`config.mk`:
```
export PLATFORM = ihp-sg13g2
export DESIGN_NAME = fp_sqrt_issue
export DESIGN_NICKNAME = d
export VERILOG_FILES = /design/src/rtl/fp_sqrt_issue_pkg.sv /design/src/rtl/fp_sqrt_issue.sv
export SDC_FILE = /design/constraint.sdc
export NUM_CORES = 1
export LEC_CHECK = 0
export BUFFER_PORTS_ARGS = -buffer_cell sg13g2_buf_2
export CAP_MARGIN = 20
export CORE_ASPECT_RATIO = 0.75
export CORE_MARGIN = 30
export CORE_UTILIZATION = 54
export DETAILED_ROUTE_END_ITERATION = 6
export PLACE_DENSITY = 0.87
export SLEW_MARGIN = 20
export SYNTH_ARGS = -nofsm -noshare
export SYNTH_HDL_FRONTEND = slang
export SYNTH_SLANG_ARGS = --single-unit
```
`constraint.sdc`:
```
create_clock -name clk -period 2.2 [get_ports clk]
set_clock_uncertainty 0.15 [all_clocks]
set_input_delay 0.11 -clock clk [delete_from_list [all_inputs] [get_ports clk]]
set_output_delay 0.11 -clock clk [all_outputs]
set_load 0.05 [all_outputs]
```
`src/rtl/fp_sqrt_issue_pkg.sv`:
```
// Shared FPU definitions: rounding modes, fflags bit positions and rm resolution helpers.
package fp_sqrt_issue_pkg;

  localparam logic [2:0] RM_RNE = 3'b000;
  localparam logic [2:0] RM_RTZ = 3'b001;
  localparam logic [2:0] RM_RDN = 3'b010;
  localparam logic [2:0] RM_RUP = 3'b011;
  localparam logic [2:0] RM_RMM = 3'b100;
  localparam logic [2:0] RM_DYN = 3'b111;

  localparam int FF_NV = 4;
  localparam int FF_DZ = 3;
  localparam int FF_OF = 2;
  localparam int FF_UF = 1;
  localparam int FF_NX = 0;

  typedef enum logic [2:0] {
    S_IDLE  = 3'd0,
    S_START = 3'd1,
    S_WAIT  = 3'd2,
    S_RESP  = 3'd3,
    S_DRAIN = 3'd4
  } state_t;

  function automatic logic [2:0] resolve_rm(input logic [2:0] rm, input logic [2:0] frm);
    return (rm == RM_DYN) ? frm : rm;
  endfunction

  function automatic logic rm_legal(input logic [2:0] rm);
    return rm inside {RM_RNE, RM_RTZ, RM_RDN, RM_RUP, RM_RMM};
  endfunction

  // sqrt can never divide by zero, overflow or underflow
  function automatic logic [4:0] make_fflags(input logic nv, input logic nx);
    logic [4:0] f;
    f        = '0;
    f[FF_NV] = nv;
    f[FF_DZ] = 1'b0;
    f[FF_OF] = 1'b0;
    f[FF_UF] = 1'b0;
    f[FF_NX] = nx;
    return f;
  endfunction

endpackage

```
`src/rtl/fp_sqrt_issue.sv`:
```
// Issue/sequencing stage in front of the multi-cycle FSQRT unit.
// state | meaning
// IDLE  | waiting for a request while the sqrt unit is quiet
// START | one-cycle sq_start pulse, latency counter cleared
// WAIT  | sqrt unit running, counting cycles until sq_done
// RESP  | response held on rsp_* until writeback takes it
// DRAIN | flushed op still running in the unit; discard its result
module fp_sqrt_issue
  import fp_sqrt_issue_pkg::*;
#(
  parameter int FLEN  = 32,
  parameter int TAG_W = 5,
  parameter int CNT_W = 7
) (
  input  logic             clk,
  input  logic             reset_n,
  input  logic             req_valid,
  output logic             req_ready,
  input  logic [FLEN-1:0]  req_operand,
  input  logic [2:0]       req_rm,
  input  logic [TAG_W-1:0] req_tag,
  input  logic [2:0]       frm,
  input  logic             flush,
  output logic             sq_start,
  output logic [FLEN-1:0]  sq_operand,
  output logic [2:0]       sq_rm,
  input  logic             sq_busy,
  input  logic             sq_done,
  input  logic [FLEN-1:0]  sq_result,
  input  logic             sq_flag_nv,
  input  logic             sq_flag_nx,
  output logic             rsp_valid,
  input  logic             rsp_ready,
  output logic [FLEN-1:0]  rsp_result,
  output logic [TAG_W-1:0] rsp_tag,
  output logic [4:0]       rsp_fflags,
  output logic             rsp_illegal,
  output logic [CNT_W-1:0] rsp_cycles
);

  state_t             state;
  logic [FLEN-1:0]    operand_q;
  logic [2:0]         rm_q;
  logic [TAG_W-1:0]   tag_q;
  logic [CNT_W-1:0]   cnt;
  logic [CNT_W-1:0]   cnt_inc;
  logic [2:0]         rm_res;

  assign rm_res     = resolve_rm(req_rm, frm);
  assign cnt_inc    = (cnt == {CNT_W{1'b1}}) ? cnt : cnt + CNT_W'(1);
  assign req_ready  = (state == S_IDLE) && !sq_busy && !sq_done;
  assign sq_operand = operand_q;
  assign sq_rm      = rm_q;
  assign rsp_tag    = tag_q;

  always_ff @(posedge clk or negedge reset_n) begin
    if (!reset_n) begin
      state       <= S_IDLE;
      operand_q   <= '0;
      rm_q        <= '0;
      tag_q       <= '0;
      cnt         <= '0;
      sq_start    <= 1'b0;
      rsp_valid   <= 1'b0;
      rsp_result  <= '0;
      rsp_fflags  <= '0;
      rsp_illegal <= 1'b0;
      rsp_cycles  <= '0;
    end else begin
      sq_start <= 1'b0;
      case (state)
        S_IDLE: begin
          if (req_valid && req_ready && !flush) begin
            operand_q <= req_operand;
            tag_q     <= req_tag;
            rm_q      <= rm_res;
            if (rm_legal(rm_res)) begin
              sq_start    <= 1'b1;
              rsp_illegal <= 1'b0;
              state       <= S_START;
            end else begin
              rsp_valid   <= 1'b1;
              rsp_illegal <= 1'b1;
              rsp_result  <= '0;
              rsp_fflags  <= '0;
              rsp_cycles  <= '0;
              state       <= S_RESP;
            end
          end
        end
        S_START: begin
          cnt   <= '0;
          state <= flush ? S_DRAIN : S_WAIT;
        end
        S_WAIT: begin
          cnt <= cnt_inc;
          if (sq_done) begin
            if (flush) begin
              state <= S_IDLE;
            end else begin
              // count includes the done cycle itself
              rsp_result <= sq_result;
              rsp_fflags <= make_fflags(sq_flag_nv, sq_flag_nx);
              rsp_cycles <= cnt_inc;
              rsp_valid  <= 1'b1;
              state      <= S_RESP;
            end
          end else if (flush) begin
            state <= S_DRAIN;
          end
        end
        S_RESP: begin
          if (flush || rsp_ready) begin
            rsp_valid <= 1'b0;
            state     <= S_IDLE;
          end
        end
        S_DRAIN: begin
          if (sq_done) state <= S_IDLE;
        end
        default: state <= S_IDLE;
      endcase
    end
  end

endmodule

```
Yosys cells after proc, flatten, opt, wreduce, memory -nomap -nowiden --
Index checks and enable logic that the tools add are counted. W data, S select, Z words.
Word-level totals: flip-flop bits (word level) 97
Cells by class: add/subtract/negate cells 1, eq/ne operators 17, multiplexer cells 37, reductions and logical operators 18
Operators with widths (count):
- $mux W32 | 4
- $pmux W32 S2 | 1
- $mux W7 | 5
- $pmux W7 S2 | 2
- $mux W3 | 7
- $mux W5 | 4
- $pmux W3 S5 | 1
- $eq A3 B2 Y1 const B | 4
- $ne A2 B2 Y1 const B | 5
- $pmux W5 S2 | 1
- $eq A3 B3 Y1 const B | 3
- $mux W1 | 9
- $add A7 B1 Y7 const B | 1
- $eq A7 B7 Y1 const B | 1
- $eq A3 B1 Y1 const B | 2
- $logic_not A3 Y1 | 2
- $reduce_and A6 Y1 | 1
- $reduce_and A5 Y1 | 1
- $reduce_bool A5 Y1 | 1
- $logic_and A1 B1 Y1 | 4
- $mux W2 | 2
- $reduce_and A4 Y1 | 1
- $reduce_bool A2 Y1 | 2
- $logic_not A1 Y1 | 3
- 6 further kinds | 6

Logic depth before layout (Yosys ltp) --
Gate-level depths: netlist of run 1.
word-level depth 7, mapped depth 7

Worst setup path before layout of run 1 --
Ideal clock, no wire load.
path kind register to output, start point register state[0], end point output port req_ready, arrival 1082 ps, required time 1940 ps, path slack 858 ps, cell stages (with the launch flop) 4, buffers on the path 1, cell sequence dfrbpq_1 > buf_1 > or2_1 > nor4_1
Between the ends: cells in the longest elaborated chain, start to end 3
Ends and longest elaborated chain:
- from (decl) | RTL line fp_sqrt_issue.sv:41 | state_t state;
- from (signal assigned) | RTL line fp_sqrt_issue.sv:93 | state <= flush ? S_DRAIN : S_WAIT;
- $logic_not A3 Y1 | RTL line fp_sqrt_issue.sv:51 | assign req_ready = (state == S_IDLE) && !sq_busy && !sq_done;
- $logic_and A1 B1 Y1 (2 in a row) | RTL line fp_sqrt_issue.sv:51
- to (decl) | RTL line fp_sqrt_issue.sv:18 | output logic req_ready,
No other way between the ends.

Worst setup path in the final report of run 1 --
start point input port frm[1], end point register state[1]
Between the ends: cells in the longest elaborated chain, start to end 6
Ends and longest elaborated chain:
- from (decl) | RTL line fp_sqrt_issue.sv:22 | input logic [2:0] frm,
- $mux W3 * | RTL line fp_sqrt_issue_pkg.sv:26 | return (rm == RM_DYN) ? frm : rm;
- $eq A3 B1 Y1 (tied with other cells) | RTL line fp_sqrt_issue_pkg.sv:30 | return rm inside {RM_RNE, RM_RTZ, RM_RDN, RM_RUP, RM_RMM};
- $reduce_bool A5 Y1 * | RTL line fp_sqrt_issue_pkg.sv:30
- $mux W2 * | RTL line fp_sqrt_issue.sv:77 | if (rm_legal(rm_res)) begin
- $mux W3 * | RTL line fp_sqrt_issue.sv:73 | if (req_valid && req_ready && !flush) begin
- $pmux W3 S5 * | RTL line fp_sqrt_issue.sv:71 | case (state)
Every way passes the cells marked *; elsewhere a longest branch is shown, timed or not. The select of a mux whose other input is x is not followed. A chain may end at the register's enable or synchronous reset.

==> impl_metrics.json, run 1 <==
{
  "status": "finished, violations left",
  "violations": "max-fanout violations",
  "portBuffers": 168,
  "via_count": 3801,
  "required_ps": 2270,
  "htreeDepth": 4,
  "yosysSeqAreaShare": 0.589,
  "grt_max_degree": 17,
  "fin_crit_ps": 1870,
  "ioPinCount": 172,
  "grt_usage": 0.0947,
  "synth_seq_cells": 94,
  "reg2regPathDepth": 6,
  "diodes": 0,
  "numCtsBuffers": 17,
  "critPathSlowestCell": "dlygate4sd3_1",
  "drc": 0,
  "cp.arrival_ps": 1930,
  "die_h_um": 164,
  "drtAntennaViolNets": 0,
  "worstReg2RegEnd": "state[2]",
  "timing.rr.start": "state[1]",
  "cp_max_fo": 3,
  "area_growth_syn_to_layout_pct": 41.5,
  "post_dp_cell_area_mm2": 0.00922,
  "cts.path.max_buffers": 2,
  "worstSkewPairLatency_ps": 330,
  "reg2reg_slack_ps": 400,
  "syn_avg_cell_area_um2": 23.1,
  "hold_viol_final": 0,
  "dr.pass1.iters": 4,
  "worst_pin_slew_ps": 380,
  "fill_cells": 494,
  "syn_inst": 339,
  "root_buffer": "buf_4",
  "startpoint_type": "input port",
  "worstSetupEndpointType": "flip-flop",
  "leakagePower_uw": 0.304,
  "slew_viol_final": 0,
  "crit_chain": "dlygate4sd3_1 > buf_2 > o21ai_1 > dlygate4sd3_1 > a21oi_1 > nand3_1 > a221oi_1 > dlygate4sd3_1",
  "drive_gt1_frac": 0.298,
  "post-route-util": 0.784,
  "timing.final.ws_setup_ps": 331,
  "post_cts_resized": 0,
  "grt_pass1_wl_um": 33400,
  "row_count": 27,
  "cts_tree": "built",
  "vdd_drop_max_v": 0.00519,
  "routedWlPerCell_um": 36.3,
  "cts_setup_buffers": 0,
  "first_global_vias": 4094,
  "wl_um": 23100,
  "drv_fanout": 1,
  "cp_top_family": "buffers and inverters",
  "design_area_mm2": 0.0111,
  "place.gp.congestion": 0.601,
  "clock-sinks": 94,
  "via_per_inst": 5.97,
  "pre_cts_ws_ps": 585,
  "crit_path_end": "state[1]",
  "period_share": 0.850,
  "crit_start": "frm[1]",
  "cp.depth": 8,
  "die_area_mm2": 0.0327,
  "synth_area_mm2": 0.00782,
  "rsz0062_at_grt": "false",
  "die_w_um": 199,
  "final.setup.tns_ps": 0,
  "dpl.hpwl_um": 15600,
  "max_freq_mhz": 535,
  "relSlewSlack": 0.848,
  "drt_iter0_markers": 337,
  "power_uw": 5190,
  "cp_num_buf_inv": 4,
  "core-area_mm2": 0.0141,
  "p_per_area_mw_per_mm2": 470,
  "hp-class": "reg2reg",
  "synth_cell_types": 31,
  "gr-total-overflow": 0,
  "tap_cells": 0,
  "slowest_delay_ps": 410,
  "initial_core_util": 0.554,
  "criticalPathCategory": "in2reg",
  "antenna_found_initial": 0,
  "max_cap_violations": 0,
  "clkTransAtPathRegs_ps": 40,
  "setup_viol": 0,
  "yosysWarnings": 1,
  "nets": 721,
  "ys.flop_type": "dfrbpq_1",
  "crit_top_cell": "dlygate4sd3_1"
}
==> sequential cells by signal, summed over array words and instances (netlist names), 2 cells and up <==
signal and count:
cnt 7, rsp_cycles 7, rsp_fflags 2, rsp_result 32, rsp_tag 5, sq_operand 32
sq_rm 3, state 3
==> metal layers <==
| metal | global-route usage | vias up | wire, um |
|---|---|---|---|
| Metal1 | - | 1837 | - |
| Metal2 | 0.228 | 1839 | 11400 |
| Metal3 | 0.156 | 123 | 10900 |
| Metal4 | 0.00302 | 2 | 786 |
| Metal5 | 0 | - | 2 |
==> worst min-delay path by stage <==
| stage | slack, ps | startpoint | cells after the start | endpoint |
|---|---|---|---|---|
| floorplan | 60 | reset_n | 0 | cnt[0] |
| global placement | 120 | sq_rm[1] | 2 | sq_rm[1] |
| detailed placement | 130 | sq_rm[0] | 2 | sq_rm[0] |
| CTS | 140 | sq_rm[2] | 2 | sq_rm[2] |
| global route | 170 | rsp_illegal | 2 | rsp_illegal |
| finish | 150 | rsp_illegal | 2 | rsp_illegal |
==> synthesized netlist by cell type (all sizes together), types with 2 or more instances <==
| library cell | count | area share |
|---|---|---|
| mux2 | 78 | 0.18 |
| nand3 | 4 | 0.0046 |
| a21oi | 15 | 0.017 |
| nor2 | 9 | 0.0084 |
| or2 | 5 | 0.0058 |
| o21ai | 20 | 0.023 |
| buf | 21 | 0.057 |
| a22oi | 2 | 0.0028 |
| inv | 9 | 0.0063 |
| dfrbpq | 94 | 0.59 |
| nand3b | 2 | 0.0032 |
| nor3 | 6 | 0.0079 |
| nand2 | 10 | 0.0093 |
| nor2b | 5 | 0.0058 |
| a21o | 4 | 0.0067 |
| nand2b | 6 | 0.0070 |
| nand4 | 2 | 0.0028 |
| and2 | 36 | 0.042 |
| nor4 | 2 | 0.0042 |
| xnor2 | 4 | 0.0074 |
==> cell usage in the layout (no fill, tap or decap), types with 3 or more instances in the layout <==
| cell | instances |
|---|---|
| a21o_1 | 3 |
| a21oi_1 | 15 |
| and2_1 | 36 |
| buf_1 | 40 |
| buf_2 | 170 |
| buf_8 | 16 |
| dfrbpq_1 | 94 |
| dlygate4sd3_1 | 88 |
| inv_1 | 11 |
| mux2_1 | 78 |
| nand2_1 | 10 |
| nand2b_1 | 6 |
| nand3_1 | 4 |
| nor2_1 | 9 |
| nor2b_1 | 5 |
| nor3_1 | 5 |
| o21ai_1 | 20 |
| or2_1 | 5 |
| tielo | 3 |
| xnor2_1 | 4 |
==> cells by family (layout without fill, tap and decap cells) <==
| kind of cell | Yosys count | count (layout) | share of synthesized area |
|---|---|---|---|
| flops | 94 | 94 | 0.589 |
| simple gates | 90 | 90 | 0.106 |
| mux | 78 | 78 | 0.181 |
| compound gates | 42 | 42 | 0.0520 |
| buf+inv | 30 | 326 | 0.0634 |
| xor+xnor | 4 | 4 | 0.00743 |
| other cells | 1 | 3 | 0.000929 |
==> per-stage QoR <==
step,instances,hold slack (ps)
2_1_floorplan,341,57.0
6_report,637,149
3_3_place_gp,530,120
5_1_grt,637,166
4_1_cts,637,138
3_5_place_dp,530,127
==> where the power goes <==
group | internal (uW) | switching [uW] | total [uW]
sequential | 2740 | 142 | 2880
clock | 551 | 433 | 984
combinational | 484 | 842 | 1330
==> worst register-to-register path, stage delays in order, from the launching register on <==
cell and delay [ps]:
dfrbpq_1 210, buf_1 170, nor2b_1 230, nand3_1 110
dlygate4sd3_1 390, o21ai_1 40, dlygate4sd3_1 380
==> cell type report <==
cell class                 count  area [um2]  area share
sequential                    94        4600       0.416
clock inverter                 2        10.9    0.000985
tie                            3        21.8     0.00197
inverter                       9        49.0     0.00443
timing repair buffer         298        3270       0.296
clock buffer                  17         392      0.0354
multi-input combinational    214        2710       0.245
==> repair_timing <==
item / 4_1_cts / 5_1_grt
hold buffers: 88 / 0
setup endpoints to repair: 0 / 0
hold endpoints to repair: 81 / 0
Note: power is estimated with default switching activity, not from simulation.
==> run 2: changes to the inputs <==
--- a/config.mk
+++ b/config.mk
@@ -9,9 +9,9 @@
 export CAP_MARGIN = 20
 export CORE_ASPECT_RATIO = 0.75
 export CORE_MARGIN = 30
-export CORE_UTILIZATION = 54
+export CORE_UTILIZATION = 46
 export DETAILED_ROUTE_END_ITERATION = 6
-export PLACE_DENSITY = 0.87
+export PLACE_DENSITY = 0.79
 export SLEW_MARGIN = 20
 export SYNTH_ARGS = -nofsm -noshare
 export SYNTH_HDL_FRONTEND = slang
==> constraint.sdc (replaced) <==
create_clock -name clk -period 1.6 [get_ports clk]
set_clock_uncertainty 0.15 [all_clocks]
set_input_delay 0.08 -clock clk [delete_from_list [all_inputs] [get_ports clk]]
set_output_delay 0.08 -clock clk [all_outputs]
set_load 0.05 [all_outputs]
==> run 2 against run 1 <==
Effect of this change: the flow still finishes with violations (max-fanout violations); wire length fell by 2.7%; non-clock buffer count shrank 1; power is 53% higher; largest cell class unchanged; sequential power up 37%; die area up 11%.
==> impl_metrics.json, run 2 (same netlist as run 1, synthesis figures left out) <==
{
  "pwr-share-clk": 0.275,
  "area_growth_syn_to_layout_pct": 47.3,
  "grt-busiest-layer": "Metal2",
  "p_per_area_mw_per_mm2": 692,
  "drtAntennaViolNets": 0,
  "grt_max_degree": 17,
  "timing.rr.start": "state[0]",
  "tap_cells": 0,
  "slew_viol_final": 0,
  "drc": 0,
  "hold_viol_final": 0,
  "violations": "max-fanout violations",
  "reg2reg_slack_ps": 100,
  "diodes": 0,
  "row_count": 29,
  "via_count": 3704,
  "dr.pass1.iters": 4,
  "grt_pass1_wl_um": 32800,
  "die_h_um": 173,
  "cts_setup_buffers": 0,
  "holdWs_ps": 29.9,
  "wl_metal3_um": 10700,
  "ioPinCount": 172,
  "post_cts_resized": 0,
  "worstReg2RegEnd": "sq_rm[2]",
  "criticalPathCategory": "in2reg",
  "via_per_inst": 5.82,
  "drive_gt1_frac": 0.313,
  "nets": 720,
  "cp.arrival_ps": 1480,
  "final_common_cell": "buf_2",
  "hp-class": "in2reg",
  "die_w_um": 211,
  "power_frac_comb": 0.228,
  "gr-total-overflow": 0,
  "vdd_drop_max_v": 0.00863,
  "cts.path.max_buffers": 2,
  "cts_tree": "built",
  "final.setup.tns_ps": 0,
  "rsz0062_at_grt": "false",
  "root_buffer": "buf_8",
  "dpl.hpwl_um": 15700,
  "numCtsBuffers": 17,
  "startpoint_type": "input port",
  "reg2regPathDepth": 6,
  "max_cap_violations": 0,
  "setup_viol": 0,
  "ctsHoldBuffers": 86,
  "switching_share": 0.253,
  "clock-sinks": 94,
  "wl_metal2_um": 11200,
  "routedWlPerCell_um": 35.4,
  "fin_crit_ps": 1500,
  "core-area_mm2": 0.0165,
  "post_dp_cell_area_mm2": 0.00935,
  "grt_usage": 0.0823,
  "p_switching_uw": 2010,
  "wl_um": 22500,
  "max_freq_mhz": 667,
  "hold_path_depth": 5,
  "leakagePower_uw": 0.432,
  "drv_fanout": 1,
  "die_area_mm2": 0.0364,
  "layout_common_cells": "buf_2 (171), dfrbpq_1 (94), dlygate4sd3_1 (86), mux2_1 (78), and2_1 (36)",
  "period_share": 0.937,
  "metal4_usage": 0,
  "min_delay_worst_endpoint": "rsp_illegal",
  "holdCritStartpoint": "sq_busy",
  "status": "finished, violations left",
  "use_metal3": 0.141,
  "htreeDepth": 4,
  "required_ps": 1580,
  "worstSkewPairLatency_ps": 300,
  "portBuffers": 168,
  "cp_max_fo": 3,
  "drt_iter0_markers": 251,
  "power_frac_seq": 0.497,
  "place.gp.congestion": 0.613,
  "worstSetupEndpointType": "flip-flop",
  "metal2_usage": 0.194,
  "first_global_vias": 3964,
  "antenna_found_initial": 0,
  "worst_pin_slew_ps": 357,
  "relSlewSlack": 0.858,
  "wl_metal4_um": 564,
  "design_area_mm2": 0.0115,
  "clkTransAtPathRegs_ps": 30,
  "p_int_uw": 5950,
  "fill_cells": 665,
  "initial_core_util": 0.475
}
## run 2: cell count changes in the layout (fill, tap and decap cells not counted), sizes merged
| cell | previous run | this run |
|---|---|---|
| buf | 227 | 228 |
| dlygate4sd3 | 88 | 86 |
## run 2: final cells by class
class,instances,area [um2],share of cell area
tie cells,3,21.8,0.00189
clock inverters,2,10.9,0.000946
multi-input cells,214,2710,0.235
inverters,9,49.0,0.00426
flip-flops and latches,94,4600,0.400
clock buffers,17,749,0.0651
repair buffers,297,3370,0.293
## run 2: per-stage QoR
| step | util | total power (uW) | cells | worst slack (ps) |
|---|---|---|---|---|
| floorplan | - | 5040 | 341 | 288 |
| global placement | 0.568 | 5590 | 531 | 200 |
| detailed placement | 0.568 | 5630 | 531 | 154 |
| CTS | 0.699 | 7960 | 636 | 137 |
| global route | 0.699 | 8200 | 636 | 3.29 |
| finish | 0.699 | 7970 | 636 | 101 |
## run 2: per-layer routing
layer	part of all wire	up-vias
Metal5	0	-
Metal4	0.025	0
Metal3	0.48	89
Metal2	0.50	1777
Metal1	-	1838
## run 2: worst max path at each step
stage | from | to | slack [ps] | cells past startpoint
finish | frm[2] | state[1] | 100 | 7
detailed placement | state[1] | rsp_result[26] | 150 | 7
CTS | flush | rsp_result[30] | 140 | 8
floorplan | state[0] | req_ready | 290 | 3
global route | state[0] | sq_rm[2] | 3 | 7
global placement | state[0] | sq_operand[3] | 200 | 5
## run 2: critical path, stage by stage
cell and delay, ps:
dlygate4sd3_1 350, buf_2 80, o21ai_1 70, dlygate4sd3_1 400, a21oi_1 130, nand3_1 160, a221oi_1 210
## run 2: power groups by stage
stage	Sequential (uW)	Combinational, uW	Clock [uW]
after floorplan	4600	441	0
after global placement	3940	1650	0
after detailed placement	3960	1660	0
after CTS	3940	1800	2220
after global routing	3990	1910	2300
final	3960	1820	2190
